## config.mk

```make
export PLATFORM = asap7
export DESIGN_NAME = rv32i_dmem_arbiter
export DESIGN_NICKNAME = d
export VERILOG_FILES = /design/src/rtl/rv32i_dmem_pkg.sv /design/src/rtl/rv32i_dmem_arbiter_lock_timer.sv /design/src/rtl/rv32i_dmem_arbiter.sv
export SDC_FILE = /design/constraint.sdc
export NUM_CORES = 1
export LEC_CHECK = 0
export BUFFER_PORTS_ARGS = -buffer_cell BUFx2_ASAP7_75t_R
export CORE_AREA = 1 1 10.8 11
export CORNER = BC
export DETAILED_ROUTE_END_ITERATION = 8
export DIE_AREA = 0 0 11.8 12
export GPL_ROUTABILITY_DRIVEN = 0
export PLACE_DENSITY = 0.72
export SLEW_MARGIN = 40
export SYNTH_ARGS = -nofsm -noshare
export SYNTH_HDL_FRONTEND = slang
export SYNTH_SLANG_ARGS = --single-unit
export TNS_END_PERCENT = 100
```

## constraint.sdc

```tcl
# times in ps, capacitances in fF
create_clock -name clk_i -period 220 [get_ports clk_i]
set_input_delay 66 -clock clk_i [delete_from_list [all_inputs] [get_ports clk_i]]
set_output_delay 66 -clock clk_i [all_outputs]
set_load 2 [all_outputs]
```

## src/rtl/rv32i_dmem_pkg.sv

```systemverilog
// Shared types and widths for the RV32i data-memory arbiter.
package rv32i_dmem_pkg;

    localparam int DMEM_ADDR_W = 32;
    localparam int DMEM_DATA_W = 32;
    localparam int DMEM_BE_W   = 4;

    typedef enum logic [1:0] {
        FREE   = 2'd0,
        LOCK_C = 2'd1,
        LOCK_D = 2'd2
    } arb_state_e;

    typedef enum logic [1:0] {
        OWN_NONE = 2'd0,
        OWN_C    = 2'd1,
        OWN_D    = 2'd2
    } owner_e;

endpackage

```

## src/rtl/rv32i_dmem_arbiter_lock_timer.sv

```systemverilog
// Lock-duration counter; expire_o flags the last cycle a lock may be held.
module rv32i_lock_timer #(
    parameter int LOCK_MAX = 16
) (
    input  logic clk_i,
    input  logic reset_i,
    input  logic run_i,
    input  logic clr_i,
    output logic expire_o
);

    localparam int CNT_W = $clog2(LOCK_MAX + 1);

    logic [CNT_W-1:0] r_cnt;

    // NOTE: sequential state uses non-blocking assignments so every flop
    // samples the pre-edge values of the others.
    always_ff @(posedge clk_i) begin
        if (reset_i) begin
            r_cnt <= '0;
        end else if (clr_i) begin
            r_cnt <= '0;
        end else if (run_i) begin
            r_cnt <= r_cnt + CNT_W'(1);
        end
    end

    assign expire_o = (r_cnt == CNT_W'(LOCK_MAX - 1));

endmodule

```

## src/rtl/rv32i_dmem_arbiter.sv

```systemverilog
// Data-memory arbiter between core port C and debug/loader port D.
// Define DMEM_ARB_RR_EN for round-robin contests; default is fixed C priority.
module rv32i_dmem_arbiter
    import rv32i_dmem_pkg::*;
#(
    parameter int LOCK_MAX = 16
) (
    input  logic                   clk_i,
    input  logic                   reset_i,
    input  logic                   c_req_i,
    input  logic                   d_req_i,
    input  logic                   c_we_i,
    input  logic                   d_we_i,
    input  logic [DMEM_ADDR_W-1:0] c_addr_i,
    input  logic [DMEM_ADDR_W-1:0] d_addr_i,
    input  logic [DMEM_DATA_W-1:0] c_wdata_i,
    input  logic [DMEM_DATA_W-1:0] d_wdata_i,
    input  logic [DMEM_BE_W-1:0]   c_be_i,
    input  logic [DMEM_BE_W-1:0]   d_be_i,
    input  logic                   c_lock_i,
    input  logic                   d_lock_i,
    output logic                   c_gnt_o,
    output logic                   d_gnt_o,
    output logic                   c_rvalid_o,
    output logic                   d_rvalid_o,
    output logic [DMEM_DATA_W-1:0] c_rdata_o,
    output logic [DMEM_DATA_W-1:0] d_rdata_o,
    output logic                   mem_en_o,
    output logic                   mem_we_o,
    output logic [DMEM_ADDR_W-1:0] mem_addr_o,
    output logic [DMEM_DATA_W-1:0] mem_wdata_o,
    output logic [DMEM_BE_W-1:0]   mem_be_o,
    input  logic [DMEM_DATA_W-1:0] mem_rdata_i
);

    arb_state_e r_state;
    arb_state_e w_next_state;
    owner_e     r_last_owner;
    owner_e     r_rd_owner;
    logic       w_c_gnt;
    logic       w_d_gnt;
    logic       w_expire;

    // NOTE: every signal driven here gets a default first, so no path
    // through the case leaves it unassigned and no latch is inferred.
    always_comb begin
        w_c_gnt      = 1'b0;
        w_d_gnt      = 1'b0;
        w_next_state = r_state;
        case (r_state)
            FREE: begin
                if (c_req_i && d_req_i) begin
`ifdef DMEM_ARB_RR_EN
                    w_c_gnt = (r_last_owner != OWN_C);
                    w_d_gnt = !w_c_gnt;
`else
                    w_c_gnt = 1'b1;
`endif
                end else begin
                    w_c_gnt = c_req_i;
                    w_d_gnt = d_req_i;
                end
                // A one-cycle budget leaves no room to hold a lock at all.
                if (LOCK_MAX > 1) begin
                    if (w_c_gnt && c_lock_i) begin
                        w_next_state = LOCK_C;
                    end else if (w_d_gnt && d_lock_i) begin
                        w_next_state = LOCK_D;
                    end
                end
            end
            LOCK_C: begin
                w_c_gnt = c_req_i;
                if (w_expire || (w_c_gnt && !c_lock_i)) begin
                    w_next_state = FREE;
                end
            end
            LOCK_D: begin
                w_d_gnt = d_req_i;
                if (w_expire || (w_d_gnt && !d_lock_i)) begin
                    w_next_state = FREE;
                end
            end
            default: w_next_state = FREE;
        endcase
        if (reset_i) begin
            w_c_gnt = 1'b0;
            w_d_gnt = 1'b0;
        end
    end

    always_comb begin
        mem_en_o    = 1'b0;
        mem_we_o    = 1'b0;
        mem_addr_o  = '0;
        mem_wdata_o = '0;
        mem_be_o    = '0;
        if (w_c_gnt) begin
            mem_en_o    = 1'b1;
            mem_we_o    = c_we_i;
            mem_addr_o  = c_addr_i;
            mem_wdata_o = c_wdata_i;
            mem_be_o    = c_be_i;
        end else if (w_d_gnt) begin
            mem_en_o    = 1'b1;
            mem_we_o    = d_we_i;
            mem_addr_o  = d_addr_i;
            mem_wdata_o = d_wdata_i;
            mem_be_o    = d_be_i;
        end
    end

    always_ff @(posedge clk_i) begin
        if (reset_i) begin
            r_state      <= FREE;
            r_last_owner <= OWN_D;
            r_rd_owner   <= OWN_NONE;
        end else begin
            r_state <= w_next_state;
            if (w_c_gnt) begin
                r_last_owner <= OWN_C;
            end else if (w_d_gnt) begin
                r_last_owner <= OWN_D;
            end
            if (w_c_gnt && !c_we_i) begin
                r_rd_owner <= OWN_C;
            end else if (w_d_gnt && !d_we_i) begin
                r_rd_owner <= OWN_D;
            end else begin
                r_rd_owner <= OWN_NONE;
            end
        end
    end

    // The counter also ticks on the locking grant itself, so the lock spans
    // at most LOCK_MAX cycles including that grant.
    rv32i_lock_timer #(
        .LOCK_MAX (LOCK_MAX)
    ) u_lock_timer (
        .clk_i    (clk_i),
        .reset_i  (reset_i),
        .run_i    ((r_state != FREE) || (w_next_state != FREE)),
        .clr_i    (w_next_state == FREE),
        .expire_o (w_expire)
    );

    assign c_gnt_o    = w_c_gnt;
    assign d_gnt_o    = w_d_gnt;
    assign c_rvalid_o = !reset_i && (r_rd_owner == OWN_C);
    assign d_rvalid_o = !reset_i && (r_rd_owner == OWN_D);
    assign c_rdata_o  = c_rvalid_o ? mem_rdata_i : '0;
    assign d_rdata_o  = d_rvalid_o ? mem_rdata_i : '0;

    // last_owner is only steering in round-robin builds; it must always name a port.
    a_last_owner_valid: assert property (@(posedge clk_i) disable iff (reset_i)
        r_last_owner != OWN_NONE);

endmodule

```

After elaboration in Yosys (flattened, before gate mapping)
Index checks and enable logic that the tools add are counted.
{"block": "totals", "input_bits": 176, "reg_bits": 9, "word_cells": 60, "output_inout_bits": 138}
{"block": "classes", "mux": 27, "eq_ne": 5, "n_reduce_logical": 23, "add_sub_neg": 1}
{"operator": "$mux 32", "n": 6}
{"operator": "$mux 1", "n": 11}
{"operator": "$mux 2", "n": 5}
{"operator": "$logic_and 1x1->1", "n": 9}
{"operator": "$mux 4", "n": 2}
{"operator": "$pmux 2 s3", "n": 1}
{"operator": "$add 5x1->5 const B", "n": 1}
{"operator": "$eq 5x4->1 const B", "n": 1}
{"operator": "$logic_not 1->1", "n": 5}
{"operator": "$eq 2x1->1 const B", "n": 2}
{"operator": "$eq 2x2->1 const B", "n": 2}
{"operator": "$logic_not 2->1", "n": 2}
{"operator": "$pmux 1 s2", "n": 2}
{"operator": "$reduce_bool 2->1", "n": 2}
{"operator": "$reduce_or 2->1", "n": 2}
{"operator": "$logic_or 1x1->1", "n": 3}

Depth between registers and ports, before layout
Gate-level depths: netlist of the first run.
{"block": "logic_depth", "ltp_word": 9, "ltp_mapped": 6, "depth_no_buf": 4}

Modules after synthesis
From an unflattened synthesis of the first run, not the netlist that was laid out.
{"block": "unflattened", "cells_unflattened": 213, "hier_area_um2": 23.153}
{"module": "rv32i_dmem_arbiter", "instances": 1, "cells_per_inst": 185, "seq_area_each_um2": 1.166, "area_per_inst_um2": 19.508}
{"module": "rv32i_lock_timer", "instances": 1, "cells_per_inst": 28, "seq_area_each_um2": 1.458, "area_per_inst_um2": 3.645}

Worst setup path before layout of the first run
OpenSTA, ideal clock, no wires.
{"block": "synth_path", "path_kind": "input to output", "from": "input c_req_i", "to": "output mem_addr_o[0]", "cell_stages": 5, "n_path_buf": 2, "arrival_ps": 167.7, "path_slack_ps": -13.7, "required_ps": 154.0, "cell_sequence": "BUFx6f > NAND2x1 > AND4x1 > BUFx2 > AO22x1"}
{"block": "synth_via", "elab_chain_cells": 7, "word_cells_on_any_way": 11, "classes_between": "10 x mux; 1 x reduce/logical"}
{"item": "start: declaration", "line_no": "rv32i_dmem_arbiter.sv:10", "source": "input logic c_req_i,"}
{"item": "$logic_and 1x1->1", "line_no": "rv32i_dmem_arbiter.sv:52", "source": "if (c_req_i && d_req_i) begin"}
{"item": "$mux 1", "line_no": "rv32i_dmem_arbiter.sv:52"}
{"item": "$mux 1", "line_no": "rv32i_dmem_arbiter.sv:50", "source": "case (r_state)"}
{"item": "$pmux 1 s2", "line_no": "rv32i_dmem_arbiter.sv:50"}
{"item": "$mux 1", "line_no": "rv32i_dmem_arbiter.sv:86", "source": "if (reset_i) begin"}
{"item": "$mux 32", "line_no": "rv32i_dmem_arbiter.sv:104", "source": "end else if (w_d_gnt) begin"}
{"item": "$mux 32 *", "line_no": "rv32i_dmem_arbiter.sv:98", "source": "if (w_c_gnt) begin"}
{"item": "end: declaration", "line_no": "rv32i_dmem_arbiter.sv:30", "source": "output logic [DMEM_ADDR_W-1:0] mem_addr_o,"}
Mark *: on every way between the ends. The rest lies on a longest branch, timed or not. The select of a mux whose other input is x is not followed.

Worst setup path after layout of the first run
{"block": "layout_path", "from": "input c_req_i", "to": "output mem_we_o"}
{"block": "layout_via", "elab_chain_cells": 7, "word_cells_on_any_way": 11, "classes_between": "10 x mux; 1 x reduce/logical"}
{"item": "$logic_and 1x1->1", "line_no": "rv32i_dmem_arbiter.sv:52"}
{"item": "$mux 1", "line_no": "rv32i_dmem_arbiter.sv:52"}
{"item": "$mux 1", "line_no": "rv32i_dmem_arbiter.sv:50"}
{"item": "$pmux 1 s2", "line_no": "rv32i_dmem_arbiter.sv:50"}
{"item": "$mux 1", "line_no": "rv32i_dmem_arbiter.sv:86"}
{"item": "$mux 1", "line_no": "rv32i_dmem_arbiter.sv:104"}
{"item": "$mux 1 *", "line_no": "rv32i_dmem_arbiter.sv:98"}
{"item": "end: declaration", "line_no": "rv32i_dmem_arbiter.sv:29", "source": "output logic mem_we_o,"}
Marks and branches as above.

==> metrics.md, run 1 <==
| Metric | Value |
|---|---|
| Library cells used by synthesis | `20` |
| RSZ-0062 raised after global routing | `yes` |
| Fin crit period | `roughly 250 ps` |
| Fillers | `430` |
| Sink of the worst hold path | `u_lock_timer.r_cnt[0]` |
| DP HPWL | `1120 um` |
| Max Slew Vio Count | `0` |
| Worst-margin pin slew | `34.0 ps` |
| R2R setup slack | `about 41 ps` |
| Crit path cell chain | `BUFx12f, NAND2x2, AND4x2, BUFx6f, BUFx6f, AO22x2, BUFx6f` |
| Fin crit share | `112%` |
| Nets | `714` |
| Final Total Pwr | `0.000400 W` |
| Vias in the first global route | `3780` |
| Buf/Inv on CP | `4` |
| Net Sw Frac | `33.2%` |
| R2r startpoint | `r_state[1]` |
| Share of layout cells above drive strength 1 | `between 90% and 100%` |
| Seq/Total Area, Yosys | `11.3%` |
| Largest net degree at the start of global routing | `28` |
| Final ANT Viol Nets | `0` |
| Tot GR Track Use | `around an eighth` |
| Synthesized area | `23.2 sq um` |
| Post-Syn Instances | `208` |
| Die ar. | `142 sq um` |
| Synth warn | `1` |
| Failing checks | `setup timing` |
| Starting Density | `24.4%` |
| P_leak | `between 50 and 60 nW` |
| Clk Latency, worst-skew pair | `29 ps` |
| Delay of the slowest critical-path stage | `29 ps` |
| Drt via density | `6.16` |
| Critical path's slowest cell | `AND4x2` |
| Required time of the critical path | `154 ps` |
| # Max-Cap Violations | `0` |
| DRT Wirelength | `roughly 1500 um` |
| Worst VDD drop | `2.08 mV` |
| FF+latch area | `2.62 sq um` |
| CTS Root Cell | `BUFx2` |
| Crit-path max FO | `7` |
| IO Pins | `314` |
| Area growth from synthesis to layout | `172%` |
| Worst slew margin | `89.4%` |
| R2R Path End | `u_lock_timer.r_cnt[4]` |
| CTS tree | `built` |
| Hold depth | `1` |
| Multi-input logic area | `23.1 sq um` |
| Reg power frac | `16.8%` |
| Fmax | `4.05 GHz` |
| Clock power frac | `11.3%` |
| Startpoint types | `primary input` |
| H-Tree Depth | `1` |
| Reg2Reg Depth | `6` |
| Die Ht | `12 um` |
| Pwr dens | `between 6000 and 7000 mW/mm^2` |
| Worst path depth | `7` |
| Top cell family by delay on the critical path | `buffers and inverters` |
| Commonest non-fill, non-tap cells in the layout | `190 x BUFx2, 96 x BUFx6f, 64 x AND2x4` |
| Flops & latches, synth | `9` |
| Clk_skew | `between 2 and 2.5 ps` |
| Clk sinks | `9` |
| DR WL/cell | `2.50 um` |
| Internal power | `roughly 0.00027 W` |
| Pre-CTS worst setup slack | `-32.3 ps` |
| Avg Cell Area, Syn | `about 0.11 sq um` |
| Dpl cells | `about 580` |
| Commonest non-fill, non-tap cell in the layout | `BUFx2` |
| Final std cells w/o fill | `approximately 610` |
| FP Rows | `36` |
| Antenna fix cells | `0` |
| Status | `finished, violations left` |
| Crit Path Category | `in2out` |
| Setup crit end kind | `output pin` |
| Critical path arrival | `181 ps` |
| DRT iter0 DRCs | `46` |
| Core Area | `95.0 sq um` |
| Type of the most critical hold path | `reg2reg` |
| Final hold vios | `0` |
| Worst Slack Setup Final | `-27.2 ps` |
| Clk buf depth | `2` |
| Mapped Nets | `approximately 380` |
| Worst path most repeated cell | `BUFx6f` |
| Reg clk slew, reported paths | `14 ps` |
| Detailed Routing Iterations Pass 1 | `4` |
| Vias | `~3800` |
| Logic pwr share | `71.9%` |
| Number of port buffers | `between 300 and 400` |
| Detailed-route DRC error count | `0` |
| Number of CTS-inserted buffers | `3` |
| Final setup viols | `between 100 and 150` |
| Die W | `approximately 12 um` |
| Final core occ | `66.5%` |
| Switching power | `0.000133 W` |
| Hold path startpoint | `u_lock_timer.r_cnt[0]` |
| First-pass GRT wire length | `2100 um` |
| Remaining Overflow, GRT | `0` |
==> layout make-up <==
cell class | instances | share of cell area [%]
repair buffers | 349 | 54.8
multi-input cells | 168 | 36.7
flip-flops and latches | 9 | 4.16
well taps | 72 | 3.33
inverters | 7 | 0.577
clock buffers | 4 | 0.462
==> worst max-delay path by stage <==
stage	from	to	slack (ps)
floorplan	c_req_i	mem_addr_o[24]	-8
global placement	reset_i	mem_addr_o[10]	-30
detailed placement	reset_i	mem_addr_o[10]	-32
CTS	r_state[1]	mem_addr_o[5]	-27
global route	c_req_i	mem_we_o	-31
finish	c_req_i	mem_we_o	-27
==> synth_stat cells, drive strengths merged <==
library cell,n,area [sq um]
AND3,4,0.350
AO22,69,9.05
DFFHQN,9,2.62
OR2,5,0.437
OA21,1,0.102
INV,7,0.306
OR4,1,0.117
BUF,24,2.03
AND4,2,0.219
OR3,4,0.394
OAI21,6,0.700
AND2,67,5.86
OA211,6,0.700
NAND2,3,0.321
==> power by group through the flow <==
stage                     sequential, W  clock (W)  combinational, W
final                         0.0000672  0.0000451          0.000288
after global routing          0.0000673  0.0000482          0.000297
after CTS                     0.0000672  0.0000453          0.000253
after detailed placement      0.0000691          0          0.000210
after global placement        0.0000690          0          0.000208
after floorplan               0.0000694          0         0.0000916
==> worst register-to-register path, delay by kind of cell (launching register included) <==
| kind | cells | stage delay [ps] |
|---|---|---|
| buf+inv | 2 | 35 |
| flops | 1 | 44 |
| simple gates | 2 | 39 |
| compound gates | 2 | 60 |
==> per-layer routing <==
metal | up-vias | part of all wire, % | routed length [um] | track usage [%]
M1 | 1421 | - | - | -
M2 | 1777 | 29 | 436 | 19.6
M3 | 427 | 44 | 664 | 22.8
M4 | 129 | 21 | 312 | 10.8
M5 | 0 | 7.1 | 108 | 4.45
M6 | 0 | 0 | 0 | 0
M7 | - | 0 | 0 | 0
==> logic make-up after synthesis <==
family,share of synthesized area (%)
DFF,11.3
and+or+nand+nor,33.2
AOI/OAI and AO/OA,45.5
buffers and inverters,10.1
==> state kept, by name, summed over array words and instances, names as in the netlist <==
name / count
u_lock_timer.r_cnt: 5
r_rd_owner: 2
r_state: 2
==> per-stage QoR <==
| step | TNS (ps) | instance area (sq um) | hold WS, ps |
|---|---|---|---|
| floorplan | -459 | 23.6 | 46.3 |
| global placement | -3038 | 47.7 | 48.0 |
| detailed placement | -3205 | 47.7 | 48.4 |
| CTS | -2366 | 59.3 | 48.9 |
| global route | -2943 | 63.1 | 50.0 |
| finish | -2516 | 63.1 | 48.8 |
==> timing repair <==
item / CTS / global route
setup buffers: 4 / 4
cloned: 13 / 4
hold endpoints to repair: 0 / 0
pin swaps: 47 / 24
endpoints found under the setup margin: 138 / 138
hold buffers: 0 / 0
resized for setup: 322 / 133
Power figures use the tool's default switching activity.
==> run 2, diff against run 1 <==
==> constraint.sdc (replaced) <==
# times in ps, capacitances in fF
create_clock -name clk_i -period 220 [get_ports clk_i]
set_input_delay 22 -clock clk_i [delete_from_list [all_inputs] [get_ports clk_i]]
set_output_delay 22 -clock clk_i [all_outputs]
set_load 2 [all_outputs]
==> run 2 against run 1 <==
  * The flow still finishes with violations (setup timing)
  * Via count down 6.8%
  * Highest routed layer is now M7
  * Routed wire length fell by 20%
  * Die area stayed put
  * Critical path depth is 2 lower
  * Clock skew decreased by 1.1 ps
  * Clock power hardly changed
==> metrics.md, run 2 (synthesis gave the netlist of run 1 again) <==
| Metric | Value |
|---|---|
| Worst Slack Setup Final | `-1.79 ps (+25.4 ps)` |
| R2R setup slack | `51 ps (+10 ps)` |
| Fmax | `4.51 GHz (+11%)` |
| Worst-margin pin slew | `78.1 ps (+44.1 ps)` |
| IO Pins | `314 (unchanged)` |
| Failing checks | `setup timing` |
| Remaining Overflow, GRT | `0 (unchanged)` |
| Drt via density | `6.04 (-2.0%)` |
| RSZ-0062 raised after global routing | `yes` |
| Share of layout cells above drive strength 1 | `80.3% (-11 points)` |
| Largest net degree at the start of global routing | `73 (+160%)` |
| Die W | `11.8 um (unchanged)` |
| Delay of the slowest critical-path stage | `49 ps (+20 ps)` |
| Final ANT Viol Nets | `0 (unchanged)` |
| DP HPWL | `1100 um (-2.0%)` |
| Core Area | `95.0 sq um (unchanged)` |
| Max reg flops | `5 (unchanged)` |
| Clk sinks | `9 (unchanged)` |
| Detailed Routing Iterations Pass 1 | `4 (unchanged)` |
| Startpoint types | `register` |
| Starting Density | `24.4% (unchanged)` |
| Sink of the worst hold path | `r_rd_owner[1]` |
| Status | `finished, violations left` |
| First-pass GRT wire length | `1780 um (-16%)` |
| Setup crit end kind | `output pin` |
| Commonest non-fill, non-tap cell in the layout | `BUFx2` |
| Multi-input logic area | `18.3 sq um (-21%)` |
| Pre-CTS worst setup slack | `34.8 ps (+67.0 ps)` |
| CTS tree | `built` |
| CTS Root Cell | `BUFx2` |
| R2R Path End | `u_lock_timer.r_cnt[4]` |
| # Max-Cap Violations | `0 (unchanged)` |
| Final core occ | `49.6% (-17 points)` |
| Fin crit share | `101% (-12 points)` |
| Type of the most critical hold path | `in2reg` |
| Nets | `684 (-4.2%)` |
| Critical path arrival | `200 ps (+19 ps)` |
| FP Rows | `36 (unchanged)` |
| Crit path cell chain | `NAND2x1, AND4x1, BUFx10, AO22x1, BUFx2` |
| Detailed-route DRC error count | `0 (unchanged)` |
| P_leak | `30.0 nW (-44%)` |
| Die ar. | `142 sq um (unchanged)` |
| FF+latch area | `2.64 sq um (+0.56%)` |
| Worst slew margin | `75.6% (-14 points)` |
| Commonest non-fill, non-tap cells in the layout | `317 x BUFx2, 69 x AO22x1, 67 x AND2x2` |
| Vias | `3498 (-6.8%)` |
| Regs by FF count | `u_lock_timer.r_cnt: 5 flops, r_rd_owner: 2 flops, r_state: 2 flops` |
| Reg2Reg Depth | `5 (-1)` |
| Clk Latency, worst-skew pair | `28 ps (about the same)` |
| Area growth from synthesis to layout | `103%` |
| Required time of the critical path | `198 ps (+44 ps)` |
| Critical path's slowest cell | `DFFHQNx2` |
| Final hold vios | `0 (unchanged)` |
| DR WL/cell | `2.10 um (-16%)` |
| Fillers | `509 (+18%)` |
| Antenna fix cells | `0 (unchanged)` |
| Cts hold-fix bufs | `0 (unchanged)` |
| Final setup viols | `14 (-90%)` |
| R2r startpoint | `r_state[1]` |
| Largest Register | `u_lock_timer.r_cnt` |
| Clk buf depth | `2 (unchanged)` |
| H-Tree Depth | `1 (unchanged)` |
| Pwr dens | `6710 mW/mm^2 (+5.9%)` |
| Worst Hold Slack | `10.5 ps (-38.3 ps)` |
| Crit-path max FO | `72 (+65)` |
| Vias in the first global route | `3576 (-5.4%)` |
| Number of port buffers | `313 (unchanged)` |
| Hold path startpoint | `d_we_i` |
| Max Slew Vio Count | `0 (unchanged)` |
| DRT Wirelength | `1220 um (-20%)` |
| Fin crit period | `222 ps (-25.4 ps)` |
| Die Ht | `12 um (unchanged)` |
| Tot GR Track Use | `9.71% (-2.0 points)` |
| Worst VDD drop | `1.81 mV (-13%)` |
| Reg clk slew, reported paths | `13 ps (about the same)` |
| Clk_skew | `1.21 ps (-1.07 ps)` |
| Number of CTS-inserted buffers | `3 (unchanged)` |
| DRT iter0 DRCs | `38 (-17%)` |
| Hold depth | `3 (+2)` |
| Crit Path Category | `reg2out` |
==> run 2: cell type report <==
type                    count  share of cell area [%]
repair buffers            319                    49.9
multi-input cells         168                    38.7
flip-flops and latches      9                    5.60
well taps                  72                    4.46
inverters                   7                   0.650
clock buffers               4                   0.619
==> run 2: worst max path at each step <==
stage	from	endpoint	slack, ps
6_report	r_state[1]	mem_addr_o[14]	-2
5_1_grt	r_state[1]	mem_wdata_o[20]	-1
4_1_cts	r_state[1]	mem_wdata_o[20]	0.2
3_5_place_dp	r_state[1]	mem_addr_o[27]	35
3_3_place_gp	r_state[1]	mem_addr_o[27]	35
2_1_floorplan	r_state[1]	mem_addr_o[0]	54
==> run 2: timing repair <==
| action | 4_1_cts | 5_1_grt |
|---|---|---|
| resized for setup | 0 | 3 |
| setup endpoints to repair | 0 | 66 |
| setup buffers | 0 | 1 |
==> run 2: critical path, delay by kind of cell (launching register included) <==
kind	cells	cell delay [ps]
AOI/OAI and AO/OA	1	24
buffers and inverters	2	36
DFF	1	49
and+or+nand+nor	2	38
==> run 2: power by group <==
group / internal (W) / switching, W / leakage [nW]
sequential: 0.0000649 / 0.00000276 / 1.52
clock: 0.0000240 / 0.0000211 / 0.174
combinational: 0.000119 / 0.0000845 / 28.3
total: 0.000208 / 0.000108 / 30.0
==> run 2: through the flow <==
stage	total power (W)	cell area, sq um	instances	TNS (ps)
after floorplan	0.000158	23.2	208	0
after global placement	0.000271	46.7	574	0
after detailed placement	0.000272	46.7	574	0
after CTS	0.000316	46.9	578	0
after global routing	0.000329	47.1	579	-5.15
final	0.000316	47.1	579	-15.1
==> run 2: metal layers <==
layer	wire length, um	share of wire, %	GRT usage [%]	up-vias
M5	158	13	7.39	10
M4	283	23	9.41	145
M3	427	35	15.9	394
M1	-	-	-	1361
M2	334	27	16.0	1582
M7	2	0.16	0	-
M6	8	0.66	0.724	6
==> run 3, diff against run 2 <==
Settings changed: CORE_AREA 1 1 10.8 11 to 1 1 8.4 14.1, DIE_AREA 0 0 11.8 12 to 0 0 9.4 15.1.
==> run 3 against run 2 <==
  * The flow now finishes without violations
  * Cell count grew 4.5%
  * Fmax up 2.9%
  * Global-route usage barely moved
  * Utilization rose by 0.98 points
  * Total power increased by 5.3%
  * Count of clock-buffer cells in the layout stayed put
  * Routed wire length up 1.7%
  * Via count down 1.2%
==> metrics.md, run 3 (synthesis gave the netlist of run 1 again) <==
| Metric | Value |
|---|---|
| Type of the most critical hold path | `in2reg` |
| Final Total Pwr | `0.000333 W (+5.3%)` |
| Fillers | `517 (+1.6%)` |
| H-Tree Depth | `1 (unchanged)` |
| Final hold vios | `0 (unchanged)` |
| DP HPWL | `1110 um (+1.0%)` |
| Fin crit period | `215 ps (-6.29 ps)` |
| Hold depth | `3 (unchanged)` |
| Vias in the first global route | `3591 (+0.42%)` |
| Largest Register | `u_lock_timer.r_cnt` |
| Final ANT Viol Nets | `0 (unchanged)` |
| Crit Path Category | `reg2out` |
| DR WL/cell | `2.04 um (-2.6%)` |
| Fmax | `4.64 GHz (+2.9%)` |
| M2 Use GR | `17.2% (+1.2 points)` |
| Detailed-route DRC error count | `0 (unchanged)` |
| Max reg flops | `5 (unchanged)` |
| Regs by FF count | `u_lock_timer.r_cnt: 5 flops, r_rd_owner: 2 flops, r_state: 2 flops` |
| Core Area | `95.2 sq um (+0.18%)` |
| Sink of the worst hold path | `r_rd_owner[1]` |
| Commonest non-fill, non-tap cell in the layout | `BUFx2` |
| Nets | `686 (+0.29%)` |
| Final setup viols | `0 (-14)` |
| Worst-margin pin slew | `52.9 ps (-25.2 ps)` |
| Area growth from synthesis to layout | `107%` |
| Hold path startpoint | `d_we_i` |
| Drt via density | `5.71 (-5.4%)` |
| Startpoint types | `register` |
| Crit-path max FO | `32 (-56%)` |
| Required time of the critical path | `198 ps (about the same)` |
| Setup TNS | `0 ps (+15.1 ps)` |
| DRT iter0 DRCs | `33 (-13%)` |
| Reg2Reg Depth | `4 (-1)` |
| Commonest non-fill, non-tap cells in the layout | `314 x BUFx2, 69 x AO22x1, 67 x AND2x2` |
| CTS Root Cell | `BUFx4` |
| IO Pins | `314 (unchanged)` |
| Remaining Overflow, GRT | `0 (unchanged)` |
| R2r startpoint | `u_lock_timer.r_cnt[0]` |
| R2R setup slack | `58 ps (+7 ps)` |
| FP Rows | `48 (+33%)` |
| Antenna fix cells | `0 (unchanged)` |
| Fin crit share | `98.0% (-2.9 points)` |
| Status | `finished clean` |
| Worst slew margin | `83.5% (+7.9 points)` |
| Pre-CTS worst setup slack | `33.8 ps (-1.00 ps)` |
| Clk Latency, worst-skew pair | `35 ps (+7 ps)` |
| Die Ht | `15.1 um (+26%)` |
| Number of port buffers | `313 (unchanged)` |
| Largest net degree at the start of global routing | `65 (-11%)` |
| Max Slew Vio Count | `0 (unchanged)` |
| CTS tree | `built` |
| Share of layout cells above drive strength 1 | `80.7% (+0.47 points)` |
| GR Util M4 | `7.91% (-1.5 points)` |
| Clk_skew | `0.984 ps (-0.225 ps)` |
| Die ar. | `142 sq um (+0.24%)` |
| Setup crit end kind | `output pin` |
| Worst VDD drop | `2.09 mV (+15%)` |
| Worst Setup SP | `r_state[1]` |
| Die W | `9.40 um (-20%)` |
| Detailed Routing Iterations Pass 1 | `3 (-1)` |
| Worst Slack Setup Final | `4.50 ps (+6.29 ps)` |
| # Max-Cap Violations | `0 (unchanged)` |
| Global route hottest layer | `M3` |
| Tot GR Track Use | `9.74% (+0.023 points)` |
| Reg clk slew, reported paths | `10 ps (-2 ps)` |
| Clk buf depth | `2 (unchanged)` |
| Number of CTS-inserted buffers | `3 (unchanged)` |
| First-pass GRT wire length | `1750 um (-1.3%)` |
| R2R Path End | `u_lock_timer.r_cnt[2]` |
| Pwr dens | `6910 mW/mm^2 (+3.0%)` |
| Critical path arrival | `194 ps (-6 ps)` |
| Final core occ | `50.6% (+0.98 points)` |
| Starting Density | `24.4% (-0.045 points)` |
| M3 usage | `18.6% (+2.7 points)` |
| Vias | `3457 (-1.2%)` |
| Clk sinks | `9 (unchanged)` |
| Cts hold-fix bufs | `0 (unchanged)` |
| P_leak | `30.3 nW (+1.0%)` |
| DRT Wirelength | `1240 um (+1.7%)` |
-- run 3: how the worst max path moves through the flow --
stage | to | cells past startpoint
2_1_floorplan | mem_addr_o[0] | 4
3_3_place_gp | mem_wdata_o[29] | 5
3_5_place_dp | mem_wdata_o[13] | 5
4_1_cts | mem_wdata_o[13] | 5
5_1_grt | mem_addr_o[27] | 5
6_report | mem_wdata_o[4] | 5
-- run 3: worst max-delay path, cell delays in order (launching register included) --
cell and delay (ps):
DFFHQNx2 46, NAND2x1 13, AND4x2 32, BUFx10 21, AO22x1 20, BUFx2 16
-- run 3: metal layers --
layer,vias to the layer above,routed length (um)
M7,-,0
M6,0,0
M5,0,96
M4,109,235
M3,383,511
M2,1600,393
M1,1365,-
-- run 3: final cells by class --
class	instances	area [sq um]	share of cell area, %
multi-input cells	168	18.3	38.0
repair buffers	321	23.7	49.3
clock buffers	4	0.379	0.788
inverters	7	0.306	0.636
well taps	96	2.80	5.82
flip-flops and latches	9	2.64	5.48
-- run 3: report_power, final --
part           switching [W]  leakage [nW]  internal, W
clock              0.0000215         0.272    0.0000382
sequential        0.00000272          1.52    0.0000650
combinational      0.0000853          28.6     0.000120
total               0.000110          30.3     0.000223
-- run 3: what timing repair did --
action / 4_1_cts / 5_1_grt
endpoints found under the setup margin: 58 / 34
setup buffers: 1 / 0
resized for setup: 2 / 3
gates cloned: 0 / 1
-- run 3: stage by stage --
step | hold WS [ps] | cells | area [sq um]
finish | 4.75 | 605 | 48.1
global route | 4.83 | 605 | 48.1
CTS | 4.72 | 604 | 48.0
detailed placement | 42.1 | 599 | 47.4
global placement | 41.9 | 599 | 47.4
floorplan | 28.8 | 208 | 23.2
